<file path="config.mk">
export PLATFORM = ihp-sg13g2
export DESIGN_NAME = uart_loader
export DESIGN_NICKNAME = d
export VERILOG_FILES = /design/src/rtl/uart_loader_pkg.sv /design/src/rtl/uart_loader_byte_word_assembler.sv /design/src/rtl/uart_loader.sv
export SDC_FILE = /design/constraint.sdc
export NUM_CORES = 1
export LEC_CHECK = 0
export ABC_CLOCK_PERIOD_IN_PS = 3700
export BUFFER_PORTS_ARGS = -buffer_cell sg13g2_buf_2
export CAP_MARGIN = 0
export CORE_ASPECT_RATIO = 0.7
export CORE_MARGIN = 20
export CORE_UTILIZATION = 60
export CTS_CLUSTER_DIAMETER = 30
export DETAILED_ROUTE_END_ITERATION = 6
export HOLD_SLACK_MARGIN = 0.05
export PLACE_DENSITY = 0.89
export REMOVE_ABC_BUFFERS = 1
export SLEW_MARGIN = 20
export SYNTH_ARGS = -nofsm -noshare
export SYNTH_HDL_FRONTEND = slang
export SYNTH_HIERARCHICAL = 1
export SYNTH_SLANG_ARGS = --single-unit
export TNS_END_PERCENT = 50
</file>
<file path="constraint.sdc">
create_clock -name clk -period 3.7 [get_ports clk]
set_clock_uncertainty 0.15 [all_clocks]
set_input_delay 0.555 -clock clk [delete_from_list [all_inputs] [get_ports clk]]
set_output_delay 0.555 -clock clk [all_outputs]
set_load 0.03 [all_outputs]
</file>
<file path="src/rtl/uart_loader_pkg.sv">
`default_nettype none
// ============================================================================
// Module   : uart_loader_pkg
// Purpose  : Shared constants for the UART boot loader: FSM state codes and
//            the default acknowledge byte.
// Ports    : none (package)
// Revision : 1.0 - initial release
// ============================================================================
package uart_loader_pkg;

  typedef logic [2:0] state_t;

  localparam state_t S_IDLE = 3'd0;
  localparam state_t S_HDR  = 3'd1;
  localparam state_t S_ACK  = 3'd2;
  localparam state_t S_DATA = 3'd3;
  localparam state_t S_DONE = 3'd4;
  localparam state_t S_FIN  = 3'd5;
  localparam state_t S_ERR  = 3'd6;

  localparam logic [7:0] DEFAULT_ACK_BYTE = 8'hAA;

endpackage
`default_nettype wire

</file>
<file path="src/rtl/uart_loader_byte_word_assembler.sv">
`default_nettype none
// ============================================================================
// Module   : byte_word_assembler
// Purpose  : Packs a little-endian byte stream into 32-bit words and watches
//            for stalls in the middle of a word.
// Ports    : clk, rstn        clock / async active-low reset
//            clear_i          hold byte index and timeout counter at 0
//            byte_valid_i     accept byte_i this cycle
//            byte_i[7:0]      incoming byte (first byte -> bits [7:0])
//            word_o[31:0]     assembled word, valid with word_valid_o
//            word_valid_o     1-cycle pulse the cycle after the 4th byte
//            timeout_o        word partially received and no byte for
//                             TIMEOUT_CYCLES cycles
// Revision : 1.0 - initial release
// ============================================================================
module byte_word_assembler
  import uart_loader_pkg::*;
#(
  parameter int TIMEOUT_CYCLES = 1000000
) (
  input  logic        clk,
  input  logic        rstn,
  input  logic        clear_i,
  input  logic        byte_valid_i,
  input  logic [7:0]  byte_i,
  output logic [31:0] word_o,
  output logic        word_valid_o,
  output logic        timeout_o
);

  // Counter only needs to reach TIMEOUT_CYCLES-1; the timeout fires on the
  // idle cycle that would take it to TIMEOUT_CYCLES.
  localparam int c_CW = (TIMEOUT_CYCLES > 1) ? $clog2(TIMEOUT_CYCLES) : 1;
  localparam logic [c_CW-1:0] c_CNT_LAST = c_CW'(TIMEOUT_CYCLES - 1);

  logic [1:0]      idx_q;
  logic [31:0]     word_q;
  logic            word_valid_q;
  logic [c_CW-1:0] cnt_q;

  always_ff @(posedge clk or negedge rstn) begin
    if (!rstn) begin
      idx_q        <= 2'd0;
      word_q       <= 32'd0;
      word_valid_q <= 1'b0;
      cnt_q        <= '0;
    end else begin
      word_valid_q <= 1'b0;
      if (clear_i) begin
        idx_q <= 2'd0;
        cnt_q <= '0;
      end else if (byte_valid_i) begin
        word_q[{idx_q, 3'b000} +: 8] <= byte_i;
        idx_q        <= idx_q + 2'd1;       // wraps 3 -> 0
        word_valid_q <= (idx_q == 2'd3);
        cnt_q        <= '0;
      end else if (idx_q != 2'd0) begin
        cnt_q <= cnt_q + 1'b1;
      end else begin
        cnt_q <= '0;
      end
    end
  end

  assign word_o       = word_q;
  assign word_valid_o = word_valid_q;
  assign timeout_o    = !clear_i && !byte_valid_i && (idx_q != 2'd0) &&
                        (cnt_q == c_CNT_LAST);

endmodule
`default_nettype wire

</file>
<file path="src/rtl/uart_loader.sv">
`default_nettype none
// ============================================================================
// Module   : uart_loader
// Purpose  : Boot-time program loader. Receives a word count N and N program
//            words over UART, acknowledges the header, writes the words to
//            instruction memory and then releases the CPU.
// Ports    : clk, rstn            clock / async active-low reset
//            enable               start loading (level)
//            rx_data/valid/ferr   byte stream from the UART receiver
//            tx_data/valid/ready  acknowledge byte towards the UART sender
//            mem_we/addr/wdata    instruction-memory write port
//            cpu_start            sticky, set after a complete load
//            done                 1-cycle pulse when the load completes
//            err                  sticky, set on any load error
// Revision : 1.0 - initial release
// ============================================================================
module uart_loader
  import uart_loader_pkg::*;
#(
  parameter int         ADDR_WIDTH     = 14,
  parameter int         BASE_ADDR      = 0,
  parameter int         TIMEOUT_CYCLES = 1000000,
  parameter logic [7:0] ACK_BYTE       = DEFAULT_ACK_BYTE
) (
  input  logic                  clk,
  input  logic                  rstn,
  input  logic                  enable,
  input  logic [7:0]            rx_data,
  input  logic                  rx_valid,
  input  logic                  rx_ferr,
  output logic [7:0]            tx_data,
  output logic                  tx_valid,
  input  logic                  tx_ready,
  output logic                  mem_we,
  output logic [ADDR_WIDTH-1:0] mem_addr,
  output logic [31:0]           mem_wdata,
  output logic                  cpu_start,
  output logic                  done,
  output logic                  err
);

  // Largest legal word count: words from BASE_ADDR up to the top of memory.
  // Held in 33 bits so the comparison against a 32-bit N cannot overflow.
  localparam logic [32:0] c_LIMIT =
    33'((64'd1 << ADDR_WIDTH) - 64'(BASE_ADDR));

  state_t                state_q, state_d;
  logic [31:0]           n_q, n_d;
  logic [31:0]           k_q, k_d;
  logic                  mem_we_q, mem_we_d;
  logic [ADDR_WIDTH-1:0] mem_addr_q, mem_addr_d;
  logic [31:0]           mem_wdata_q, mem_wdata_d;
  logic                  pend_q, pend_d;
  logic [31:0]           pend_word_q, pend_word_d;
  logic                  cpu_start_q, cpu_start_d;
  logic                  err_q, err_d;

  logic        w_active;
  logic        w_fail;
  logic        w_byte_valid;
  logic [31:0] w_word;
  logic        w_word_valid;
  logic        w_timeout;
  logic        w_do_write;
  logic [31:0] w_wr_word;

  assign w_active = (state_q == S_HDR) || (state_q == S_ACK) ||
                    (state_q == S_DATA);
  // A byte that arrives together with a framing error is dropped.
  assign w_byte_valid = rx_valid && !rx_ferr;
  assign w_fail       = w_active && (rx_ferr || w_timeout);

  byte_word_assembler #(
    .TIMEOUT_CYCLES (TIMEOUT_CYCLES)
  ) u_asm (
    .clk          (clk),
    .rstn         (rstn),
    .clear_i      (!w_active),
    .byte_valid_i (w_byte_valid),
    .byte_i       (rx_data),
    .word_o       (w_word),
    .word_valid_o (w_word_valid),
    .timeout_o    (w_timeout)
  );

  always_comb begin
    state_d     = state_q;
    n_d         = n_q;
    k_d         = k_q;
    mem_we_d    = 1'b0;
    mem_addr_d  = mem_addr_q;
    mem_wdata_d = mem_wdata_q;
    pend_d      = pend_q;
    pend_word_d = pend_word_q;
    cpu_start_d = cpu_start_q;
    err_d       = err_q;
    w_do_write  = 1'b0;
    w_wr_word   = w_word;

    case (state_q)
      S_IDLE: begin
        if (enable) state_d = S_HDR;
      end
      S_HDR: begin
        if (w_word_valid) begin
          n_d     = w_word;
          state_d = ({1'b0, w_word} > c_LIMIT) ? S_ERR : S_ACK;
        end
      end
      S_ACK: begin
        // A word finishing while the ack is stalled is parked until the
        // ack goes out; only the first such word is kept.
        if (w_word_valid && !pend_q) begin
          pend_d      = 1'b1;
          pend_word_d = w_word;
        end
        if (tx_ready) begin
          pend_d = 1'b0;
          if (n_q == 32'd0) begin
            state_d = S_DONE;
          end else begin
            state_d    = S_DATA;
            w_do_write = pend_q || w_word_valid;
            w_wr_word  = pend_q ? pend_word_q : w_word;
          end
        end
      end
      S_DATA: begin
        w_do_write = w_word_valid;
      end
      S_DONE: begin
        cpu_start_d = 1'b1;
        state_d     = S_FIN;
      end
      default: begin
        // S_FIN and S_ERR are terminal until reset.
      end
    endcase

    if (w_do_write && !w_fail) begin
      mem_we_d    = 1'b1;
      mem_addr_d  = ADDR_WIDTH'(32'(BASE_ADDR) + k_q);
      mem_wdata_d = w_wr_word;
      k_d         = k_q + 32'd1;
      if ((k_q + 32'd1) == n_q) state_d = S_DONE;
    end

    if (w_fail) state_d = S_ERR;
    if (state_d == S_ERR) err_d = 1'b1;
  end

  always_ff @(posedge clk or negedge rstn) begin
    if (!rstn) begin
      state_q     <= S_IDLE;
      n_q         <= 32'd0;
      k_q         <= 32'd0;
      mem_we_q    <= 1'b0;
      mem_addr_q  <= '0;
      mem_wdata_q <= 32'd0;
      pend_q      <= 1'b0;
      pend_word_q <= 32'd0;
      cpu_start_q <= 1'b0;
      err_q       <= 1'b0;
    end else begin
      state_q     <= state_d;
      n_q         <= n_d;
      k_q         <= k_d;
      mem_we_q    <= mem_we_d;
      mem_addr_q  <= mem_addr_d;
      mem_wdata_q <= mem_wdata_d;
      pend_q      <= pend_d;
      pend_word_q <= pend_word_d;
      cpu_start_q <= cpu_start_d;
      err_q       <= err_d;
    end
  end

  assign tx_data   = ACK_BYTE;
  assign tx_valid  = (state_q == S_ACK);
  assign mem_we    = mem_we_q;
  assign mem_addr  = mem_addr_q;
  assign mem_wdata = mem_wdata_q;
  assign cpu_start = cpu_start_q;
  assign done      = (state_q == S_DONE);
  assign err       = err_q;

endmodule
`default_nettype wire

</file>
==> results of run 1 <==
worst paths after layout:
check	slack, ns	from	to
worst max-delay path	0.84	state_q[0]	mem_addr[11]
worst min-delay path	0.15	k_q[1]	k_q[1]
worst max register to register	0.84	state_q[0]	mem_addr[11]
worst min register to register	0.15	k_q[1]	k_q[1]
max in group asynchronous	2.04	rstn	pend_word_q[5]
min in group asynchronous	0.35	rstn	pend_word_q[23]
cell families after synthesis:
logic type | after synthesis
AND/OR/NAND/NOR | 285
flip-flops | 204
multiplexers | 173
buffers and inverters | 102
XOR/XNOR | 77
AO/OA/AOI/OAI | 60
other | 2
flip-flops by register name, indices dropped and copies added (netlist names), 2 cells and up:
| register | cells |
|---|---|
| state_q | 3 |
| mem_addr | 14 |
| pend_word_q | 32 |
| u_asm/idx_q | 2 |
| k_q | 32 |
| n_q | 32 |
| mem_wdata | 32 |
| u_asm/word_o | 32 |
| u_asm/cnt_q | 20 |
cells in the final DEF (no fill, tap or decap), types with 10 or more instances in the layout:
| cell | instances |
|---|---|
| nor3_1 | 16 |
| nand2_1 | 42 |
| xor2_1 | 12 |
| buf_16 | 53 |
| nand3b_1 | 13 |
| a21oi_1 | 18 |
| nor2b_1 | 10 |
| nand4_1 | 31 |
| inv_1 | 36 |
| nor2_1 | 42 |
| o21ai_1 | 24 |
| buf_1 | 76 |
| buf_8 | 20 |
| dfrbpq_1 | 204 |
| mux2_1 | 173 |
| nand3_1 | 39 |
| xnor2_1 | 65 |
| nand2b_1 | 10 |
| nor4_1 | 31 |
| buf_2 | 64 |
power groups by stage:
stage                     clock network, µW  registers, µW  logic [µW]
after floorplan                           0           3010        12.6
after global placement                    0           3010        56.3
after detailed placement                  0           3010        58.4
after CTS                              3420           2990        60.3
after global routing                   3520           2990        66.3
final                                  3420           2990        61.5
per-layer routing:
layer,wire [µm],vias to the layer above,global-route usage (%)
Metal1,-,3622,-
Metal2,18600,3594,25.4
Metal3,16500,286,16.5
Metal4,1590,8,0.154
Metal5,61,-,0
metrics by stage:
stage,setup TNS [ns],cell area (µm²),setup slack (ns),instances
floorplan,-80.02,17900,-1.15,837
CTS,0,22000,0.885,1066
finish,0,22000,0.837,1066
detailed placement,0,19000,0.714,977
global route,0,22000,0.639,1066
global placement,0,19000,0.887,977
worst max-delay path, stage by stage (launching register included):
cell and delay, ns:
dfrbpq_1 0.24, nor2_1 0.16, or2_1 0.20, nor2_1 0.10, nand3_1 0.07, nor4_1 0.05
and4_1 0.11, nor2_1 0.11, nor2_1 0.12, a221oi_1 0.51, buf_1 0.29, buf_1 0.22
buf_1 0.22, mux2_1 0.20
final cells by class:
class,instances,area (µm²)
multi-input cells,595,7670
flip-flops and latches,204,9990
repair buffers,140,1130
tie cells,8,58.1
inverters,30,163
clock inverters,16,131
clock buffers,73,2880
fillers,1106,8240
==> metrics.md, run 1 <==
| Metric | Value |
|---|---|
| Status | `finished clean` |
| Compound-cell area share of the yosys netlist | `3.29%` |
| P_leak | `between 0.7 and 0.8 µW` |
| Fraction of layout cells with a size suffix above 1 | `roughly 15%` |
| First-pass GRT wire length | `between 50,000 and 60,000 µm` |
| Dominant cell by count in the synthesized netlist | `dfrbpq_1` |
| PD cells | `about 300 nW/µm²` |
| Period utilization | `between 70% and 80%` |
| Hold Buf Count CTS | `0` |
| First DRT Iteration DRCs | `~670` |
| Die area | `47,200 µm²` |
| Final Max Slew Viols | `0` |
| Inserted Diodes | `0` |
| Routed Wire Length | `36,700 µm` |
| Post-synthesis cell area | `about 19,000 µm²` |
| Root buffer cell | `buf_8` |
| Top cells by area, synth | `dfrbpq_1, mux2_1, xnor2_1` |
| Core Util, Final | `72.8%` |
| Post-synthesis xor/xnor area fraction | `5.97%` |
| Crit path arrival time | `slightly below 3 ns` |
| Die W | `between 200 and 300 µm` |
| Reg power frac | `46.2%` |
| PnR Total Power | `between 6000 and 7000 µW` |
| Chip height | `between 150 and 200 µm` |
| Clk pwr share | `52.8%` |
| Yosys top cell by area | `dfrbpq_1` |
| Unrepaired setup endpoints after global routing | `false` |
| Post-layout net count | `1,044` |
| Setup bufs post-CTS | `0` |
| Multiplexer share of the synthesized area | `roughly 17%` |
| CTS tree | `built` |
| Element type at the critical path start | `register` |
| R2R cell count | `13` |
| Clock latency on the worst-skew pair | `0.31 ns` |
| Initial antenna violation count | `0` |
| Post-CTS sizing | `0` |
| DR vias | `about 7.5k` |
| Reg clk slew, reported paths | `about 0.020 ns` |
| Vias per Instance | `7.05` |
| Routed Antenna Nets | `0` |
| Comb pwr share | `around 1.0%` |
| CP Data Required Time | `3.74 ns` |
| Hold depth | `1` |
| Routability Congestion | `around 0.52` |
| Ports | `73` |
| H-tree Lvls | `3` |
| Slew HR | `70.0%` |
| Largest net degree at the start of global routing | `9` |
| # Taps | `0` |
| Final Hold Fails | `0` |
| Dominant synthesized flop cell | `dfrbpq_1` |
| Syn Inst Count | `approximately 900` |
| Top cells by count, synth | `dfrbpq_1, mux2_1, xnor2_1, nand2_1, nor2_1` |
| Iteration count of the initial detailed-routing pass | `5` |
| Critical path class | `register to register` |
| Initial Util | `roughly 62%` |
| Synthesis-to-finish area growth | `17.6%` |
| GRT Total Usage | `~10%` |
| HPWL after DPL | `~25,000 µm` |
| # rows | `38` |
| Post-synthesis sequential area ratio | `a little over half` |
| Max-fanout violation count | `0` |
| Sw power | `981 µW` |
| Max-cap viol count | `0` |
| Synth top area share | `53.4%` |
| Setup Viol. Count Final | `0` |
| CORE AREA | `slightly above 30,000 µm²` |
| Clock sink count | `between 200 and 250` |
| WL/cell | `about 34 µm` |
| CTS Buffer Depth | `3` |
| I/O Buffers | `64` |
| Max VDD drop | `3490 µV` |
| CTS buffer count | `51` |
| # DRC | `0` |
| Worst hold path class | `register to register` |
| Tightest Pin Transition | `about 0.75 ns` |
| Yosys reg bits | `between 200 and 250` |
| Yosys cell types | `40` |
| Largest family of logic cells by synthesized area | `multiplexers` |
| Max Freq | `~350 MHz` |
| Int Pwr | `~5500 µW` |
| Post-synthesis simple-gate area fraction | `between 10% and 20%` |
| Synth warnings | `4` |
| Hold slack | `about 0.15 ns` |
| CP max FO | `8` |
| Grt ovf | `0` |
| Vias in the first global route | `7,733` |
| CP endpoint kind | `register` |
| Switching Fraction | `15.2%` |
| Avg Synthesized Cell Area | `20.7 µm²` |
| Fin crit period | `between 2 and 3 ns` |
Note: power is estimated with default switching activity, not from simulation.
==> run 2: changes to the inputs <==
ABC_CLOCK_PERIOD_IN_PS = 2500   (was 3700)
CORE_UTILIZATION = 54   (was 60)
PLACE_DENSITY = 0.85   (was 0.89)
clock period = 2.5 ns   (was 3.7 ns; I/O delays follow)
==> metrics.md, run 2 (synthesis gave the netlist of run 1 again) <==
| Metric | Value |
|---|---|
| Status | `finished clean (unchanged)` |
| Final Worst Setup Slack | `0.246 ns (was 0.837 ns)` |
| Clock sink count | `204 (unchanged)` |
| Setup bufs post-CTS | `0 (unchanged)` |
| Setup WS pre-CTS | `0.183 ns (was 0.714 ns)` |
| PD cells | `401 nW/µm² (was 294 nW/µm²)` |
| Max incr delay on CP | `0.26 ns (was 0.51 ns)` |
| Ports | `73 (unchanged)` |
| Vias per Instance | `6.66 (was 7.05)` |
| Root buffer cell | `buf_8 (unchanged)` |
| Clock latency on the worst-skew pair | `0.30 ns (was 0.31 ns)` |
| CP delay by family, top | `simple AND/OR/NAND/NOR gates (unchanged)` |
| Largest net degree at the start of global routing | `9 (unchanged)` |
| HPWL after DPL | `24,500 µm (was 24,800 µm)` |
| First DRT Iteration DRCs | `283 (was 674)` |
| Inserted Diodes | `0 (unchanged)` |
| Max-fanout violation count | `0 (unchanged)` |
| Max Freq | `444 MHz (was 349 MHz)` |
| H-tree Lvls | `3 (unchanged)` |
| WL/cell | `30.8 µm (was 34.4 µm)` |
| Switching Fraction | `14.9% (was 15.2%)` |
| CTS Buffer Depth | `3 (unchanged)` |
| Setup Viol. Count Final | `0 (unchanged)` |
| DR vias | `7,077 (was 7,510)` |
| Final Max Slew Viols | `0 (unchanged)` |
| I/O Buffers | `64 (unchanged)` |
| Reg clk slew, reported paths | `0.02 ns (about the same)` |
| Post-layout net count | `1,051 (was 1,044)` |
| Placed cells | `987 (was 977)` |
| Int Pwr | `7350 µW (was 5490 µW)` |
| Post-CTS sizing | `0 (unchanged)` |
| Most common cell after layout, fill and taps aside | `dfrbpq_1 (unchanged)` |
| Max-cap viol count | `0 (unchanged)` |
| Iteration count of the initial detailed-routing pass | `4 (was 5)` |
| Vias in the first global route | `7,482 (was 7,733)` |
| First-pass GRT wire length | `50,900 µm (was 56,900 µm)` |
| Tightest Pin Transition | `0.654 ns (was 0.752 ns)` |
| Crit path arrival time | `2.28 ns (was 2.90 ns)` |
| Routability Congestion | `0.511 (was 0.515)` |
| Die area | `51,400 µm² (was 47,200 µm²)` |
| # fillers | `1,497 (was 1,106)` |
| P_leak | `0.925 µW (was 0.720 µW)` |
| Slowest CP cell | `dfrbpq_1 (was a221oi_1)` |
| Max VDD drop | `8400 µV (was 3490 µV)` |
| # rows | `40 (was 38)` |
| CTS tree | `built (unchanged)` |
| PnR Total Power | `8640 µW (was 6470 µW)` |
| Die W | `263 µm (was 251 µm)` |
| CP Cell Sequence | `nor2_1, or2_1, nor2_1, nand3_1, nor4_1, and4_1, nor2_1, nor2_1, a221oi_1, buf_8, buf_2, buf_1, mux2_1 (was nor2_1, or2_1, nor2_1, nand3_1, nor4_1, and4_1, nor2_1, nor2_1, a221oi_1, buf_1, buf_1, buf_1, mux2_1)` |
| Chip height | `196 µm (was 188 µm)` |
| Sw power | `1280 µW (was 981 µW)` |
| Initial Util | `55.7% (was 61.9%)` |
| Final std cells w/o fill | `1,063 (was 1,066)` |
| Element type at the critical path start | `register (unchanged)` |
| Comb pwr share | `1.0% (about the same)` |
| Worst hold path class | `register to register (unchanged)` |
| GRT Total Usage | `8.28% (was 10.3%)` |
| Count of buffer and inverter cells on the critical path | `3 (unchanged)` |
| Fin crit period | `2.25 ns (was 2.86 ns)` |
| Final Hold Fails | `0 (unchanged)` |
| Synthesis-to-finish area growth | `15.1% (was 17.6%)` |
| Fraction of layout cells with a size suffix above 1 | `15.4% (was 15.1%)` |
| CP Data Required Time | `2.53 ns (was 3.74 ns)` |
| CP dominant cell by count | `nor2_1 (unchanged)` |
| Most frequent cells in the layout | `dfrbpq_1, mux2_1, buf_2, buf_1, xnor2_1 (was dfrbpq_1, mux2_1, buf_1)` |
| Critical path class | `register to register (unchanged)` |
| Initial antenna violation count | `0 (unchanged)` |
| CORE AREA | `33,600 µm² (was 30,300 µm²)` |
| Unrepaired setup endpoints after global routing | `false (unchanged)` |
| Period utilization | `90.2% (was 77.4%)` |
| CP endpoint kind | `register (unchanged)` |
| Clk pwr share | `47.7% (was 52.8%)` |
| Hold Buf Count CTS | `0 (unchanged)` |
| # Taps | `0 (unchanged)` |
| Reg power frac | `51.2% (was 46.2%)` |
| CP max FO | `8 (unchanged)` |
| Grt ovf | `0 (unchanged)` |
| # DRC | `0 (unchanged)` |
| CTS buffer count | `48 (was 51)` |
| Routed Antenna Nets | `0 (unchanged)` |
| Slew HR | `73.9% (was 70.0%)` |
| Routed Wire Length | `32,700 µm (was 36,700 µm)` |
-- run 2: power groups by stage --
stage	clock network (µW)	registers (µW)	logic, µW
floorplan	0	4460	18.6
global placement	0	4460	86.2
detailed placement	0	4460	87.7
CTS	4140	4430	89.0
global route	4280	4420	97.2
finish	4120	4430	89.2
-- run 2: per-layer routing --
metal   routed length (µm)  vias up  share of wire (%)  GRT usage (%)
Metal5                  40        -               0.12              0
Metal4                1000        2                3.1          0.277
Metal3               16000      161                 49           14.9
Metal2               15700     3290                 48           18.3
Metal1                   -     3624                  -              -
-- run 2: stage by stage --
step	TNS (ns)	util [%]	hold slack (ns)	instance area, µm²
after CTS	0	64.2	0.130	21600
after floorplan	-180.42	-	0.120	17900
after detailed placement	0	57.0	0.153	19100
after global placement	0	57.0	0.143	19100
after global routing	0	64.2	0.125	21600
final	0	64.2	0.157	21600
-- run 2: cell type report --
type | count | area (µm²) | share of cell area, %
multi-input cells | 595 | 7670 | 35.6
tie cells | 8 | 58.1 | 0.269
repair buffers | 150 | 1260 | 5.82
inverters | 30 | 163 | 0.758
clock buffers | 57 | 2260 | 10.5
clock inverters | 19 | 152 | 0.707
flip-flops and latches | 204 | 9990 | 46.4
-- run 2: worst paths after layout --
check | startpoint | to | slack, ns | cells past startpoint
worst min-delay path | mem_addr[0] | mem_addr[0] | 0.16 | 2
worst min register to register | mem_addr[0] | mem_addr[0] | 0.16 | 2
max in group asynchronous | rstn | u_asm/cnt_q[10] | 1.29 | 4
worst max-delay path | state_q[0] | mem_addr[8] | 0.25 | 13
min in group asynchronous | rstn | u_asm/word_o[19] | 0.28 | 2
worst max register to register | state_q[0] | mem_addr[8] | 0.25 | 13
-- run 2: worst reg2reg max path, stage by stage, from the launching register on --
cell,delay (ns)
dfrbpq_1,0.26
nor2_1,0.10
or2_1,0.19
nor2_1,0.10
nand3_1,0.09
nor4_1,0.11
and4_1,0.18
nor2_1,0.05
nor2_1,0.16
a221oi_1,0.15
buf_8,0.14
buf_2,0.12
buf_1,0.18
mux2_1,0.17
